**src/rtl/weight_buffer_pkg.sv**
```systemverilog
// Package: weight_buffer_pkg
// Geometry and FSM encoding shared by the weight buffer and its loader.
//   X_PE, X_MESH   : PE array shape
//   DATA_LEN       : stream / buffer write word width
//   ADDR_LEN       : line address width (RAM_DEPTH = 2**ADDR_LEN lines)
//   WORDS_PER_LINE : DATA_LEN-bit words per kernel line (8-bit 3x3 weights per PE)
//   wb_state_e     : loader FSM states IDLE / XFER / DONE
package weight_buffer_pkg;

  localparam int X_PE           = 16;
  localparam int X_MESH         = 16;
  localparam int DATA_LEN       = 64;
  localparam int ADDR_LEN       = 9;
  localparam int RAM_DEPTH      = 2 ** ADDR_LEN;
  localparam int WORDS_PER_LINE = X_PE * X_MESH * 8 * 9 / DATA_LEN;

  // Word-within-line counter width and whole-command word count width
  localparam int WCNT_W  = $clog2(WORDS_PER_LINE);
  localparam int TOTAL_W = ADDR_LEN + 1 + WCNT_W;

  typedef enum logic [1:0] {
    IDLE = 2'd0,
    XFER = 2'd1,
    DONE = 2'd2
  } wb_state_e;

endpackage

```
**src/rtl/weight_loader_skid.sv**
```systemverilog
// Module: weight_loader_skid
// Two-entry skid FIFO between the weight stream and the buffer write port.
// Caller guarantees no push when full and no pop when empty.
//   clk, rst_n : clock, asynchronous active-low reset (entries cleared to 0)
//   i_push     : write i_data this cycle
//   i_data     : incoming word
//   i_pop      : head word consumed this cycle
//   o_data     : head word (stable until popped)
//   o_valid    : FIFO non-empty
//   o_full     : both entries occupied
module weight_loader_skid
  import weight_buffer_pkg::*;
(
  input  logic                clk,
  input  logic                rst_n,
  input  logic                i_push,
  input  logic [DATA_LEN-1:0] i_data,
  input  logic                i_pop,
  output logic [DATA_LEN-1:0] o_data,
  output logic                o_valid,
  output logic                o_full
);

  logic [DATA_LEN-1:0] r_mem [2];
  logic                r_wptr;
  logic                r_rptr;
  logic [1:0]          r_cnt;

  always_ff @(posedge clk or negedge rst_n) begin
    if (!rst_n) begin
      r_mem[0] <= '0;
      r_mem[1] <= '0;
      r_wptr   <= 1'b0;
      r_rptr   <= 1'b0;
      r_cnt    <= 2'd0;
    end else begin
      if (i_push) begin
        r_mem[r_wptr] <= i_data;
        r_wptr        <= ~r_wptr;
      end
      if (i_pop) begin
        r_rptr <= ~r_rptr;
      end
      // Push and pop together leave occupancy unchanged
      case ({i_push, i_pop})
        2'b10:   r_cnt <= r_cnt + 2'd1;
        2'b01:   r_cnt <= r_cnt - 2'd1;
        default: r_cnt <= r_cnt;
      endcase
    end
  end

  assign o_data  = r_mem[r_rptr];
  assign o_valid = (r_cnt != 2'd0);
  assign o_full  = (r_cnt == 2'd2);

endmodule

```
**src/rtl/weight_loader.sv**
```systemverilog
// Module: weight_loader
// Feeds the weight buffer: takes a load command (base line, line count) and a
// DATA_LEN-bit word stream, and writes WORDS_PER_LINE words per line to the
// buffer write port under wr_ready back-pressure.
// Handshakes: a word moves on s_* when s_valid && s_ready, on the write port
// when wr_en && wr_ready, and a command is taken when cmd_valid && cmd_ready;
// in every case the producer holds its payload until the transfer cycle.
//   cmd_valid/cmd_ready/cmd_base_addr/cmd_lines : load command (lines 0..RAM_DEPTH)
//   s_data/s_valid/s_ready                      : weight word stream
//   data_wr/st_wr_addr/wr_en/wr_ready           : buffer write port
//   busy                                        : command accepted and not yet finished
//   done                                        : one-cycle pulse when the command completes
// Optional build macro WL_CHECKSUM_EN adds output checksum (XOR of all words
// written by the current command; cleared on accept, held after done).
module weight_loader
  import weight_buffer_pkg::*;
(
  input  logic                clk,
  input  logic                rst_n,
  input  logic                cmd_valid,
  output logic                cmd_ready,
  input  logic [ADDR_LEN-1:0] cmd_base_addr,
  input  logic [ADDR_LEN:0]   cmd_lines,
  input  logic [DATA_LEN-1:0] s_data,
  input  logic                s_valid,
  output logic                s_ready,
  output logic [DATA_LEN-1:0] data_wr,
  output logic [ADDR_LEN-1:0] st_wr_addr,
  output logic                wr_en,
  input  logic                wr_ready,
  output logic                busy,
  output logic                done
`ifdef WL_CHECKSUM_EN
  ,
  output logic [DATA_LEN-1:0] checksum
`endif
);

  localparam logic [TOTAL_W-1:0]  WPL_T     = TOTAL_W'(WORDS_PER_LINE);
  localparam logic [TOTAL_W-1:0]  ONE_T     = TOTAL_W'(1);
  localparam logic [WCNT_W-1:0]   LAST_WORD = WCNT_W'(WORDS_PER_LINE - 1);
  localparam logic [WCNT_W-1:0]   ONE_W     = WCNT_W'(1);
  localparam logic [ADDR_LEN:0]   ONE_L     = (ADDR_LEN + 1)'(1);
  localparam logic [ADDR_LEN-1:0] ONE_A     = ADDR_LEN'(1);

  wb_state_e           r_state;
  wb_state_e           w_next_state;
  logic                r_live;       // low during reset and until the first edge after it
  logic [ADDR_LEN:0]   r_lines;
  logic [ADDR_LEN:0]   r_line_cnt;
  logic [WCNT_W-1:0]   r_word_cnt;
  logic [ADDR_LEN-1:0] r_addr;
  logic [TOTAL_W-1:0]  r_acc_left;   // words still to be accepted from the stream

  logic                w_accept;
  logic                w_push;
  logic                w_pop;
  logic                w_full;
  logic                w_skid_valid;
  logic [DATA_LEN-1:0] w_skid_data;
  logic                w_last_word;
  logic                w_last_line;

  assign cmd_ready   = r_live && (r_state == IDLE);
  assign w_accept    = cmd_valid && cmd_ready;
  // s_ready is built only from registers, so wr_ready never reaches it combinationally
  assign s_ready     = (r_state == XFER) && !w_full && (r_acc_left != '0);
  assign w_push      = s_valid && s_ready;
  assign wr_en       = w_skid_valid;
  assign w_pop       = w_skid_valid && wr_ready && (r_state == XFER);
  assign data_wr     = w_skid_data;
  assign st_wr_addr  = r_addr;
  assign busy        = (r_state != IDLE);
  assign done        = (r_state == DONE);
  assign w_last_word = (r_word_cnt == LAST_WORD);
  assign w_last_line = (r_line_cnt == (r_lines - ONE_L));

  weight_loader_skid u_skid (
    .clk     (clk),
    .rst_n   (rst_n),
    .i_push  (w_push),
    .i_data  (s_data),
    .i_pop   (w_pop),
    .o_data  (w_skid_data),
    .o_valid (w_skid_valid),
    .o_full  (w_full)
  );

  always_ff @(posedge clk or negedge rst_n) begin
    if (!rst_n) begin
      r_state <= IDLE;
      r_live  <= 1'b0;
    end else begin
      r_state <= w_next_state;
      r_live  <= 1'b1;
    end
  end

  always_comb begin
    w_next_state = r_state;
    case (r_state)
      IDLE: begin
        if (w_accept) begin
          w_next_state = (cmd_lines == '0) ? DONE : XFER;
        end
      end
      XFER: begin
        if (w_pop && w_last_word && w_last_line) begin
          w_next_state = DONE;
        end
      end
      DONE:    w_next_state = IDLE;
      default: w_next_state = IDLE;
    endcase
  end

  always_ff @(posedge clk or negedge rst_n) begin
    if (!rst_n) begin
      r_lines    <= '0;
      r_line_cnt <= '0;
      r_word_cnt <= '0;
      r_addr     <= '0;
      r_acc_left <= '0;
    end else if (w_accept) begin
      r_lines    <= cmd_lines;
      r_line_cnt <= '0;
      r_word_cnt <= '0;
      r_addr     <= cmd_base_addr;
      r_acc_left <= TOTAL_W'(cmd_lines) * WPL_T;
    end else begin
      if (w_push) begin
        r_acc_left <= r_acc_left - ONE_T;
      end
      if (w_pop) begin
        if (w_last_word) begin
          r_word_cnt <= '0;
          r_line_cnt <= r_line_cnt + ONE_L;
          // Address wraps naturally at RAM_DEPTH
          r_addr     <= r_addr + ONE_A;
        end else begin
          r_word_cnt <= r_word_cnt + ONE_W;
        end
      end
    end
  end

`ifdef WL_CHECKSUM_EN
  logic [DATA_LEN-1:0] r_checksum;

  always_ff @(posedge clk or negedge rst_n) begin
    if (!rst_n) begin
      r_checksum <= '0;
    end else if (w_accept) begin
      r_checksum <= '0;
    end else if (w_pop) begin
      r_checksum <= r_checksum ^ w_skid_data;
    end
  end

  assign checksum = r_checksum;
`endif

endmodule

```
**config.mk**
```make
export PLATFORM = ihp-sg13g2
export DESIGN_NAME = weight_loader
export DESIGN_NICKNAME = d
export VERILOG_FILES = /design/src/rtl/weight_buffer_pkg.sv /design/src/rtl/weight_loader_skid.sv /design/src/rtl/weight_loader.sv
export SDC_FILE = /design/constraint.sdc
export NUM_CORES = 1
export LEC_CHECK = 0
export ABC_AREA = 1
export BUFFER_PORTS_ARGS = -buffer_cell sg13g2_buf_2
export CORE_AREA = 20 20 269 173
export DETAILED_ROUTE_END_ITERATION = 8
export DIE_AREA = 0 0 289 193
export MAX_ROUTING_LAYER = Metal4
export PLACE_DENSITY = 0.76
export REMOVE_ABC_BUFFERS = 1
export SETUP_SLACK_MARGIN = 0.3
export SKIP_LAST_GASP = 1
export SYNTH_ARGS = -nofsm -noshare
export SYNTH_HDL_FRONTEND = slang
export SYNTH_SLANG_ARGS = --single-unit
```
**constraint.sdc**
```tcl
create_clock -name clk -period 1.65 [get_ports clk]
set_clock_uncertainty 0.05 [all_clocks]
set_input_delay 0.0825 -clock clk [delete_from_list [all_inputs] [get_ports clk]]
set_output_delay 0.0825 -clock clk [all_outputs]
set_load 0.02 [all_outputs]
```
After elaboration in Yosys (flattened, before gate mapping)
Index checks and enable logic that the tools add are counted.
{"block": "classes", "add_sub_neg": 7, "mul": 1, "magnitude_cmp": 3, "eq_ne": 9, "mux": 22, "bitwise_logic": 4, "n_reduce_logical": 22}
{"op": "64-bit two-way mux", "n": 4}
{"op": "128-bit bitwise mux", "n": 1}
{"op": "64-bit demux with 1-bit select", "n": 1}
{"op": "9-bit two-way mux", "n": 6}
{"op": "19-bit two-way mux", "n": 2}
{"op": "10-bit two-way mux", "n": 3}
{"op": "19-bit nonzero test", "n": 1}
{"op": "19-bit by 1-bit subtractor with 19-bit output (second input constant)", "n": 1}
{"op": "9-bit by 1-bit adder with 9-bit output (second input constant)", "n": 2}
{"op": "10-bit by 4-bit multiplier with 14-bit output (second input constant)", "n": 1}
{"op": "2-bit nonzero test", "n": 6}
{"op": "10-bit by 1-bit adder with 10-bit output (second input constant)", "n": 1}
{"op": "10-bit == test", "n": 1}
{"op": "1-bit logical AND", "n": 10}
{"op": "10-bit logical NOT", "n": 1}
{"op": "10-bit by 1-bit subtractor with 10-bit output (second input constant)", "n": 1}
{"op": "9-bit == test (second input constant)", "n": 1}
{"op": "2-bit case mux with 2 select lines", "n": 2}
{"op": "2-bit == test (second input constant)", "n": 3}
{"op": "2-bit two-way mux", "n": 3}
{"op": "2-bit by 1-bit == test with 1-bit output (second input constant)", "n": 2}
{"op": "2-bit greater-or-equal comparator (second input constant)", "n": 2}
{"op": "1-bit inverter with 2-bit output", "n": 2}
{"op": "2-bit AND reduction", "n": 2}
{"op": "8 further kinds", "n": 9}
{"block": "word_totals", "regBits": 192, "in_bits": 88, "out_inout_bits": 78, "elab_cells": 80}

Longest topological paths before layout
Gate-level depths: netlist of the first run.
{"block": "logic_depth", "word_depth": 7, "ltp_mapped": 15}

Modules after synthesis
Synthesis of the first run repeated with hierarchy kept, for this count alone.
{"block": "hier_totals", "hier_cells": 1069, "hier_area_um2": 18005.8}
{"module": "weight_loader_skid", "instances": 1, "cells_per_inst": 570, "area_per_inst_um2": 11191.2, "seq_area_each_um2": 6466.5}
{"module": "weight_loader", "instances": 1, "cells_per_inst": 499, "area_per_inst_um2": 6814.6, "seq_area_each_um2": 2939.3}

Worst setup path before layout of the first run
OpenSTA, ideal clock, no wires.
{"block": "synth_path", "kind": "register to register", "from": "reg r_acc_left[0]", "to": "reg u_skid.r_mem[10] (netlist bit)", "t_arrival_ps": 1257, "setup_slack_ps": 216, "path_stages_with_launch": 15, "n_path_buf": 3, "synth_period_minus_slack_ps": 1434, "path_cell_list": "dfrbpq_1 > nor2_2 > nand2_1 > nor2_2 > nand3_1 > nor2_2 > nand3_1 > nand3_1 > buf_8 > inv_8 > nand2_2 > buf_16 > buf_16 > nand2_2 > o21ai_1"}
{"block": "synth_between", "elab_chain_cells": 3}
{"element": "from (decl)", "line_no": "weight_loader.sv:53", "rtl": "logic [TOTAL_W-1:0] r_acc_left;"}
{"element": "from (signal assigned)", "line_no": "weight_loader.sv:129", "rtl": "r_acc_left <= TOTAL_W'(cmd_lines) * WPL_T;"}
{"element": "from (signal assigned)", "line_no": "weight_loader.sv:132", "rtl": "r_acc_left <= r_acc_left - ONE_T;"}
{"element": "19-bit nonzero test", "line_no": "weight_loader.sv:67", "rtl": "assign s_ready = (r_state == XFER) && !w_full && (r_acc_left != '0);"}
{"element": "1-bit logical AND", "line_no": "weight_loader.sv:67"}
{"element": "1-bit logical AND", "line_no": "weight_loader.sv:68", "rtl": "assign w_push = s_valid && s_ready;"}
{"element": "to (signal, indexed assignment)", "line_no": "weight_loader_skid.sv:38", "rtl": "r_mem[r_wptr] <= i_data;"}
{"element": "to (decl)", "line_no": "weight_loader_skid.sv:24", "rtl": "logic [DATA_LEN-1:0] r_mem [2];"}
Every way passes these cells.
A chain may end at the register's enable or synchronous reset.

Worst setup path in the final report of the first run
{"block": "layout_path", "from": "reg r_acc_left[0]", "to": "reg r_acc_left[17]"}
{"block": "layout_between", "elab_chain_cells": 4}
{"element": "branches (longest 4 deep; another with 19-bit by 1-bit subtractor with 19-bit output)"}
Parallel ways; which one is timed is not known. The select of a mux whose other input is x is not followed.

==> impl_metrics.env, run 1 <==
export IMPL_grt_pass1_vias=9446
export IMPL_irDropWorstVdd_mv=8.44
export IMPL_status="finished, violations left"
export IMPL_crit_slowest_cell="dfrbpq_2"
export IMPL_wl_mm=45.1
export IMPL_yosys_warnings=1
export IMPL_cts_buffers=49
export IMPL_pwr_share_clk_pct=19.9
export IMPL_overflow=0
export IMPL_hpwlAfterDp_mm=27.7
export IMPL_cp_start_kind="flip-flop"
export IMPL_placed_area_mm2=0.0201
export IMPL_switching_share_pct=28.0
export IMPL_drv_cap=0
export IMPL_p_switching_mw=6.11
export IMPL_synthDistinctLibCells=32
export IMPL_synthTopCellsByCount="dfrbpq_1 (192), o21ai_1 (176), inv_1 (140)"
export IMPL_tapCellCount=0
export IMPL_path_max_fanout=6
export IMPL_viasPerCell=5.91
export IMPL_cp_required_ns=1.84
export IMPL_cts_root_buf="buf_8"
export IMPL_synth_most_common_cell="dfrbpq_1"
export IMPL_rsz0062_at_grt="true"
export IMPL_clk_path_buf_depth=3
export IMPL_insertedDiodeCount=0
export IMPL_core_area_mm2=0.0367
export IMPL_syn_area_mm2=0.0184
export IMPL_fin_cells=1583
export IMPL_max_freq_mhz=613
export IMPL_final_area_mm2=0.0265
export IMPL_path_delay_family="simple AND/OR/NAND/NOR gates"
export IMPL_track_usage_pct=13.7
export IMPL_vias=9348
export IMPL_yosysSeqAreaShare_pct=51.2
export IMPL_worstSetupEndpointType="flip-flop"
export IMPL_ys_top_cells_by_area="dfrbpq_1 (51%), o21ai_1 (8.7%), nand2_2 (6.8%)"
export IMPL_syn_avg_cell_area_um2=17.0
export IMPL_dieArea_mm2=0.0558
export IMPL_place_congestion=0.693
export IMPL_drtAntennaViolNets=0
export IMPL_period_needed_ns=1.63
export IMPL_cts_tree="done"
export IMPL_die_h_um=193
export IMPL_slew_violations=0
export IMPL_setup_viol=0
export IMPL_fin_ws_ns=0.0193
export IMPL_yosys_register_bits=192
export IMPL_dominantRegCellSynth="dfrbpq_1"
export IMPL_area_growth_pct=44.0
export IMPL_timing_critical_path_slowest_cell_delay_ns=0.19
export IMPL_relSlewSlack_pct=83.7
export IMPL_crit_chain="nor2_2, nand2_2, nor2_2, nand3_1, nor2_2, nand3_1, nand3_1, buf_4, nand2_2, buf_8, nand2_2, nor2_2, a21oi_2"
export IMPL_violations="fanout limit"
export IMPL_nNetsFinal=1673
export IMPL_grt_pass1_wl_mm=65.2
export IMPL_path_buf_inv=2
export IMPL_combPwrFrac_pct=35.4
export IMPL_cts_sinks=192
export IMPL_die_w_um=289
export IMPL_cpMostUsedCell="nor2_2"
export IMPL_synthCells=1084
export IMPL_internal_power_mw=15.7
export IMPL_yosysTopAreaCellShare_pct=51.2
export IMPL_worst_pin_slew_ns=0.409
export IMPL_wl_per_cell_um=28.5
export IMPL_r2r_setup_slack_ns=0.02
export IMPL_clk_latency_ns=0.37
export IMPL_critPathKind="flip-flop to flip-flop"
export IMPL_firstDrtPassIters=5
export IMPL_power_density_mw_per_mm2=825
export IMPL_p_leak_nw=931
export IMPL_cp_arrival_ns=1.82
export IMPL_drt_iter0_drc=599
export IMPL_dp_cells=1333
export IMPL_drive_gt1_share_pct=36.3
export IMPL_grt_start_max_net_pins=17
export IMPL_cts_clk_slew_worst_paths_ns=0.03
export IMPL_synth_top_cell_by_area="dfrbpq_1"
export IMPL_tns_ns=0
export IMPL_start_util_pct=50.2
export IMPL_finalHoldViolCount=0
export IMPL_dp_worst_setup_slack_ns=-0.106
export IMPL_drv_fanout=1
export IMPL_seq_power_share_pct=44.7
export IMPL_p_total_mw=21.8
export IMPL_io_pins=166
export IMPL_antenna_found_initial=0
export IMPL_drc=0
export IMPL_finalCritPeriodShare_pct=98.8
export IMPL_htree_num_levels=5
export IMPL_worstHoldPathType="input port to asynchronous set/reset pin"
export IMPL_rows=39
export IMPL_io_buffers=165
[area by class of cell]
| class | instances | area, um2 |
|---|---|---|
| fill | 1453 | 10200 |
| timing repair buffer | 501 | 7340 |
| inverter | 142 | 816 |
| multi-input combinational | 698 | 7370 |
| sequential | 192 | 9430 |
| tie | 1 | 7.26 |
| clock buffer | 49 | 1500 |
[path summary, 6_finish.rpt]
path,start,endpoint,cells after the start
setup / recovery,r_acc_left[0],r_acc_left[17],13
hold / removal,rst_n,r_line_cnt[8],2
setup reg to reg,r_acc_left[0],r_acc_left[17],13
hold reg to reg,u_skid.r_mem[91],u_skid.r_mem[91],2
max in group asynchronous,rst_n,u_skid.r_mem[55],4
min in group clk,wr_ready,r_word_cnt[4],6
[per-stage QoR]
step	utilization (%)	hold slack, ns
after floorplan	-	0.130
after global placement	54.8	0.213
after CTS	68.2	0.0321
final	72.2	0.0635
after global routing	72.2	0.0452
after detailed placement	54.8	0.216
[state kept, by name (all words and copies together), names as in the netlist]
| signal | flops |
|---|---|
| r_line_cnt | 10 |
| u_skid.r_wptr | 1 |
| u_skid.r_cnt | 2 |
| st_wr_addr | 9 |
| u_skid.r_rptr | 1 |
| r_acc_left | 19 |
| r_word_cnt | 9 |
| r_live | 1 |
| r_state | 2 |
| u_skid.r_mem | 128 |
| r_lines | 10 |
[layout by cell type (no fill, tap or decap), types with 20 or more instances in the layout]
master,Yosys,routed
a21oi_1,32,20
buf_1,18,119
buf_16,14,60
buf_2,2,195
buf_8,15,86
dfrbpq_1,192,180
dlygate4sd3_1,0,84
inv_1,140,128
mux2_1,64,64
nand2_1,121,82
nand2_2,115,154
nand3_1,29,29
nor2_1,58,43
nor2_2,5,20
o21ai_1,176,176
xnor2_1,20,20
[power groups by stage]
stage / Clock, mW / Sequential, mW / Combinational (mW)
after floorplan: 0 / 9.64 / 3.70
after global placement: 0 / 9.64 / 5.67
after detailed placement: 0 / 9.67 / 5.80
after CTS: 4.36 / 9.66 / 6.89
after global routing: 4.57 / 9.89 / 8.29
final: 4.35 / 9.76 / 7.72
[cell families after synthesis]
family | count (synthesis) | share of synthesized area (%)
xor gates and xnor gates | 21 | 1.66
AOI/OAI and AO/OA | 224 | 11.4
DFF | 192 | 51.2
and+or+nand+nor | 389 | 18.8
buffers and inverters | 193 | 10.6
other | 1 | 0.0395
muxes | 64 | 6.32
[timing repair]
action / in CTS / in global routing
setup buffers: 60 / 57
hold buffers: 84 / 0
endpoints found under the hold margin: 151 / 0
resized for setup: 181 / 143
cloned: 0 / 0
endpoints found under the setup margin: 222 / 221
pin swaps: 14 / 43
[layer usage]
layer | part of all wire, % | track usage [%] | up-vias | routed length [um]
Metal1 | - | - | 4689 | -
Metal2 | 56 | 25.7 | 4376 | 25200
Metal3 | 40 | 14.9 | 283 | 18200
Metal4 | 3.7 | 0.143 | 0 | 1690
Metal5 | 0 | - | - | 0
Power figures use the tool's default switching activity.
==> inputs of run 2 (changes only) <==
--- a/config.mk
+++ b/config.mk
@@ -6,7 +6,7 @@
 export NUM_CORES = 1
 export LEC_CHECK = 0
 export ABC_AREA = 1
-export BUFFER_PORTS_ARGS = -buffer_cell sg13g2_buf_2
+export BUFFER_PORTS_ARGS = -buffer_cell sg13g2_buf_4
 export CORE_AREA = 20 20 269 173
 export DETAILED_ROUTE_END_ITERATION = 8
 export DIE_AREA = 0 0 289 193
==> run 2 against run 1 <==
  * The run ends with fanout limit, setup timing unresolved
  * Final cell count is 0.25% higher
  * Global-route usage is 0.29 points higher
  * Fmax is 11% lower
  * Sequential power is essentially flat
  * Setup slack lost 0.20 ns
  * Final area grew 4.7%
  * Clock power is essentially flat
  * Worst hold slack got worse by 0.024 ns
  * Non-clock buffer count up 4
  * Core utilization increased by 3.4 points
  * Flip-flop and latch count unchanged
  * Critical endpoint is now r_acc_left[11]
  * Largest cell class unchanged
==> impl_metrics.env, run 2 (same netlist as run 1, synthesis figures left out) <==
export IMPL_core_area_mm2=0.0367
export IMPL_place_congestion=0.691
export IMPL_tapCellCount=0
export IMPL_drc=0
export IMPL_vias=9363
export IMPL_overflow=0
export IMPL_crit_start="r_acc_left[0]"
export IMPL_period_needed_ns=1.83
export IMPL_wl_mm=45.8
export IMPL_worstSetupEndpointType="flip-flop"
export IMPL_hpwlAfterDp_mm=28.6
export IMPL_cp_required_ns=1.84
export IMPL_switching_share_pct=27.5
export IMPL_reg2reg_from="r_acc_left[0]"
export IMPL_final_common_cell="dfrbpq_1"
export IMPL_holdCritStartpoint="wr_ready"
export IMPL_fin_ws_ns=-0.177
export IMPL_p_switching_mw=6.24
export IMPL_hold_slack_ns=0.0395
export IMPL_internal_power_mw=16.5
export IMPL_drv_cap=0
export IMPL_die_w_um=289
export IMPL_p_leak_nw=892
export IMPL_dp_worst_setup_slack_ns=-0.279
export IMPL_finalCritPeriodShare_pct=111
export IMPL_status="finished, violations left"
export IMPL_seq_power_share_pct=43.0
export IMPL_grt_pass1_wl_mm=66.5
export IMPL_dieArea_mm2=0.0558
export IMPL_path_max_fanout=3
export IMPL_drv_fanout=1
export IMPL_top_regs="u_skid.r_mem (128), r_acc_left (19)"
export IMPL_drive_gt1_share_pct=36.7
export IMPL_start_util_pct=50.2
export IMPL_violations="fanout limit, setup timing"
export IMPL_cts_root_buf="buf_8"
export IMPL_r2r_setup_slack_ns=-0.18
export IMPL_cp_start_kind="flip-flop"
export IMPL_nNetsFinal=1677
export IMPL_max_freq_mhz=547
export IMPL_grt_start_max_net_pins=17
export IMPL_io_buffers=165
export IMPL_die_h_um=193
export IMPL_htree_num_levels=5
export IMPL_cts_clk_slew_worst_paths_ns=0.03
export IMPL_setup_viol=9
export IMPL_final_area_mm2=0.0277
export IMPL_largest_reg_flops=128
export IMPL_hold_end="u_skid.r_rptr"
export IMPL_relSlewSlack_pct=84.5
export IMPL_rsz0062_at_grt="true"
export IMPL_power_density_mw_per_mm2=819
export IMPL_cp_arrival_ns=2.01
export IMPL_insertedDiodeCount=0
export IMPL_rr_endpoint="r_acc_left[11]"
export IMPL_cts_tree="done"
export IMPL_slew_violations=0
export IMPL_rr_worst_depth=17
export IMPL_track_usage_pct=14.0
export IMPL_viasPerCell=5.90
export IMPL_drtAntennaViolNets=0
export IMPL_worst_pin_slew_ns=0.388
export IMPL_firstDrtPassIters=4
export IMPL_holdPathStages=5
export IMPL_final_cell_mix="dfrbpq_1 (183), o21ai_1 (176), buf_4 (171)"
export IMPL_combPwrFrac_pct=37.7
export IMPL_pwr_share_clk_pct=19.3
export IMPL_area_growth_pct=50.7
export IMPL_placed_area_mm2=0.0210
export IMPL_critPathKind="flip-flop to flip-flop"
export IMPL_drt_iter0_drc=604
export IMPL_antenna_found_initial=0
export IMPL_grt_pass1_vias=9738
export IMPL_worstHoldPathType="input port to flip-flop"
export IMPL_clk_latency_ns=0.38
export IMPL_cts_buffers=49
export IMPL_clk_path_buf_depth=3
export IMPL_io_pins=166
export IMPL_wl_per_cell_um=28.8
export IMPL_finalHoldViolCount=0
export IMPL_irDropWorstVdd_mv=24.1
export IMPL_rows=39
export IMPL_cts_sinks=192
export IMPL_largest_register="u_skid.r_mem"
[run 2: changes by cell type in the layout (fill, tap and decap cells not counted), sizes merged]
cell         change
buf              +3
dlygate4sd3      +1
[run 2: stage by stage]
step	setup TNS (ns)	utilization [%]	power, mW	cells
after global placement	0	57.1	15.8	1335
after CTS	0	71.9	21.7	1546
after floorplan	-151.94	-	13.3	1033
after detailed placement	-2.51	57.2	16.0	1337
after global routing	-4.06	75.6	23.6	1587
final	-0.730	75.6	22.7	1587
[run 2: what timing repair did]
action                                 in CTS  in global routing
hold buffers                               84                  1
endpoints found under the hold margin     152                  1
setup endpoints to repair                 240                213
resized for setup                         238                122
setup buffers                              76                 40
pin swaps                                  29                 37
gates cloned                                0                  0
[run 2: how the worst max path moves through the flow]
stage	to	slack [ns]	cells after the start
CTS	s_ready	0.06	11
floorplan	u_skid.r_mem[100]	-0.96	10
global placement	u_skid.r_mem[64]	0.10	13
global route	r_acc_left[11]	-0.26	17
detailed placement	u_skid.r_mem[93]	-0.28	13
finish	r_acc_left[11]	-0.18	17
[run 2: layout make-up]
class                      instances  area (um2)
sequential                       192        9420
inverter                         142         824
fill                            1337        8940
clock buffer                      49        1500
timing repair buffer             505        8570
tie                                1        7.26
multi-input combinational        698        7380
[run 2: power by group through the flow]
stage          Combinational (mW)  Sequential, mW  Clock (mW)
3_3_place_gp                 6.16            9.66           0
6_report                     8.56            9.77        4.38
4_1_cts                      7.71            9.69        4.33
5_1_grt                      9.14            9.91        4.58
2_1_floorplan                3.70            9.64           0
3_5_place_dp                 6.28            9.72           0
[run 2: per-layer routing]
layer,GRT usage (%),vias up,routed length [um]
Metal3,15.3,264,18300
Metal5,-,-,0
Metal2,26.0,4404,25700
Metal1,-,4695,-
Metal4,0.238,0,1810
[run 2: critical path, cell delays in order, from the launching register on]
cell and delay (ns):
dfrbpq_2 0.19, nor2_2 0.11, nand2_2 0.08, nor2_2 0.07, buf_1 0.08, buf_2 0.07
buf_1 0.07, buf_1 0.07, buf_1 0.08, buf_2 0.09, buf_8 0.07, buf_16 0.06
nand4_1 0.19, nor2_1 0.12, inv_2 0.06, a21oi_2 0.07, o21ai_1 0.09, o21ai_1 0.07
==> inputs of run 3 (changes only) <==
--- a/config.mk
+++ b/config.mk
@@ -7,9 +7,9 @@
 export LEC_CHECK = 0
 export ABC_AREA = 1
 export BUFFER_PORTS_ARGS = -buffer_cell sg13g2_buf_4
-export CORE_AREA = 20 20 269 173
+export CORE_AREA = 20 20 178 259
 export DETAILED_ROUTE_END_ITERATION = 8
-export DIE_AREA = 0 0 289 193
+export DIE_AREA = 0 0 198 279
 export MAX_ROUTING_LAYER = Metal4
 export PLACE_DENSITY = 0.76
 export REMOVE_ABC_BUFFERS = 1
==> run 3 against run 2 <==
  * The flow finishes with violations (fanout limit)
  * Setup slack improved by 0.20 ns
  * Non-clock buffer count decreased by 37
  * Critical path depth decreased by 3
  * Global-route usage up 0.92 points
  * Worst hold slack better by 0.15 ns
  * Routed wire length up 13%
  * Sequential share of layout area is 0.90 points higher
  * Clock power is 1% higher
  * Final cell count fell by 2.3%
  * First-iteration DRC count is 20% higher
==> impl_metrics.env, run 3 (same netlist as run 1, synthesis figures left out) <==
export IMPL_hold_slack_ns=0.188
export IMPL_metal4_length_mm=4.11
export IMPL_power_density_mw_per_mm2=845
export IMPL_wl_per_cell_um=33.3
export IMPL_cp_arrival_ns=1.80
export IMPL_start_util_pct=49.8
export IMPL_path_depth=14
export IMPL_final_cell_mix="o21ai_1 (176), dfrbpq_1 (174), buf_4 (170)"
export IMPL_worstHoldPathType="input port to flip-flop"
export IMPL_final_common_cell="o21ai_1"
export IMPL_drt_iter0_drc=726
export IMPL_worst_pin_slew_ns=0.325
export IMPL_cts_buffers=49
export IMPL_switching_share_pct=29.1
export IMPL_placed_area_mm2=0.0207
export IMPL_route_metal3_wl_mm=19.3
export IMPL_cts_root_buf="buf_8"
export IMPL_combPwrFrac_pct=37.4
export IMPL_cp_start_kind="flip-flop"
export IMPL_firstDrtPassIters=5
export IMPL_cts_sinks=192
export IMPL_drv_fanout=1
export IMPL_slew_violations=0
export IMPL_area_growth_pct=47.1
export IMPL_die_w_um=198
export IMPL_path_delay_family="simple AND/OR/NAND/NOR gates"
export IMPL_final_area_mm2=0.0270
export IMPL_internal_power_mw=16.2
export IMPL_setup_viol=0
export IMPL_r2r_setup_slack_ns=0.02
export IMPL_timing_critical_path_slowest_cell_delay_ns=0.19
export IMPL_irDropWorstVdd_mv=7.26
export IMPL_violations="fanout limit"
export IMPL_crit_path_end="u_skid.r_mem[55]"
export IMPL_clk_latency_ns=0.38
export IMPL_fin_cells=1550
export IMPL_io_pins=166
export IMPL_overflow=0
export IMPL_largest_register="u_skid.r_mem"
export IMPL_cts_clk_slew_worst_paths_ns=0.03
export IMPL_insertedDiodeCount=0
export IMPL_tapCellCount=0
export IMPL_grt_start_max_net_pins=17
export IMPL_finalCritPeriodShare_pct=98.7
export IMPL_p_switching_mw=6.64
export IMPL_crit_start="r_acc_left[2]"
export IMPL_finalHoldViolCount=0
export IMPL_period_needed_ns=1.63
export IMPL_p_leak_nw=960
export IMPL_io_buffers=165
export IMPL_pwr_share_clk_pct=19.4
export IMPL_path_max_fanout=6
export IMPL_drc=0
export IMPL_die_h_um=279
export IMPL_vias=10100
export IMPL_worstSetupEndpointType="flip-flop"
export IMPL_path_buf_inv=4
export IMPL_rr_worst_depth=14
export IMPL_relSlewSlack_pct=87.0
export IMPL_grt_pass1_wl_mm=68.6
export IMPL_max_freq_mhz=614
export IMPL_grt_pass1_vias=9358
export IMPL_status="finished, violations left"
export IMPL_clk_path_buf_depth=3
export IMPL_top_regs="u_skid.r_mem (128), r_acc_left (19)"
export IMPL_rsz0062_at_grt="true"
export IMPL_track_usage_pct=14.9
export IMPL_crit_chain="nor2_2, nand2_2, nor2_2, nand3_1, nor2_2, nand3_1, nand3_1, inv_8, nand2_2, buf_8, buf_16, buf_16, nand2_2, o21ai_1"
export IMPL_critPathKind="flip-flop to flip-flop"
export IMPL_hpwlAfterDp_mm=27.3
export IMPL_dp_cells=1328
export IMPL_largest_reg_flops=128
export IMPL_dieArea_mm2=0.0552
export IMPL_cp_required_ns=1.82
export IMPL_cts_tree="done"
export IMPL_place_congestion=0.673
export IMPL_reg2reg_from="r_acc_left[2]"
export IMPL_nNetsFinal=1640
export IMPL_crit_slowest_cell="dfrbpq_2"
export IMPL_htree_num_levels=5
export IMPL_viasPerCell=6.48
export IMPL_wl_metal2_mm=28.3
export IMPL_drtAntennaViolNets=0
export IMPL_drv_cap=0
export IMPL_rows=62
export IMPL_seq_power_share_pct=43.3
export IMPL_drive_gt1_share_pct=36.1
export IMPL_antenna_found_initial=0
export IMPL_rr_endpoint="u_skid.r_mem[55]"
export IMPL_core_area_mm2=0.0369
export IMPL_wl_mm=51.7
[run 3: cell count changes in the layout (fill, tap and decap cells not counted), moves of 7 or more]
cell and delta:
buf_1 -15, dfrbpq_2 +9, buf_2 -7, dfrbpq_1 -9, buf_8 -11
[run 3: area by class of cell]
class                      instances  area [um2]
clock buffer                      49        1500
inverter                         142         809
sequential                       192        9440
multi-input combinational        698        7320
tie                                1        7.26
timing repair buffer             468        7960
fill                            1259        9850
[run 3: worst min-delay path by stage]
stage	start	end	slack [ns]	depth (start not counted)
floorplan	rst_n	r_acc_left[0]	0.13	0
global placement	cmd_base_addr[1]	st_wr_addr[1]	0.22	3
detailed placement	cmd_base_addr[0]	st_wr_addr[0]	0.21	3
CTS	s_data[45]	u_skid.r_mem[109]	-0.15	3
global route	s_valid	r_acc_left[0]	0.19	7
finish	s_valid	r_acc_left[0]	0.19	7
[run 3: stage by stage]
step	setup TNS, ns	total power, mW	setup WS (ns)	util [%]
2_1_floorplan	-151.94	13.3	-0.957	-
3_3_place_gp	0	15.7	0.0926	56.1
3_5_place_dp	0	15.9	0.0504	56.1
4_1_cts	0	21.4	0.120	70.0
5_1_grt	-0.309	23.6	-0.0825	73.3
6_report	0	22.8	0.0209	73.3
[run 3: power by group through the flow]
stage,logic (mW),registers [mW],clock network (mW)
global placement,6.08,9.65,0
global route,9.01,9.98,4.61
finish,8.53,9.88,4.43
detailed placement,6.18,9.69,0
floorplan,3.70,9.64,0
CTS,7.42,9.69,4.32
[run 3: what timing repair did]
| item | CTS | global route |
|---|---|---|
| pin swaps | 14 | 35 |
| hold buffers | 85 | 1 |
| setup buffers | 47 | 40 |
| resized for setup | 215 | 111 |
| setup endpoints to repair | 232 | 223 |
| endpoints found under the hold margin | 163 | 2 |
[run 3: routing by layer]
metal   track usage (%)  part of all wire (%)  vias to the layer above
Metal1                -                     -                     4628
Metal2             30.3                    55                     4880
Metal3             14.3                    37                      542
Metal4            0.306                   8.0                        0
Metal5                -                     0                        -
[run 3: worst reg2reg max path: stages (launching register included)]
cell      delay (ns)
dfrbpq_2        0.19
nor2_2          0.07
nand2_2         0.06
nor2_2          0.07
nand3_1         0.11
nor2_2          0.08
nand3_1         0.10
nand3_1         0.16
inv_8           0.05
nand2_2         0.09
buf_8           0.12
buf_16          0.10
buf_16          0.08
nand2_2         0.06
o21ai_1         0.09
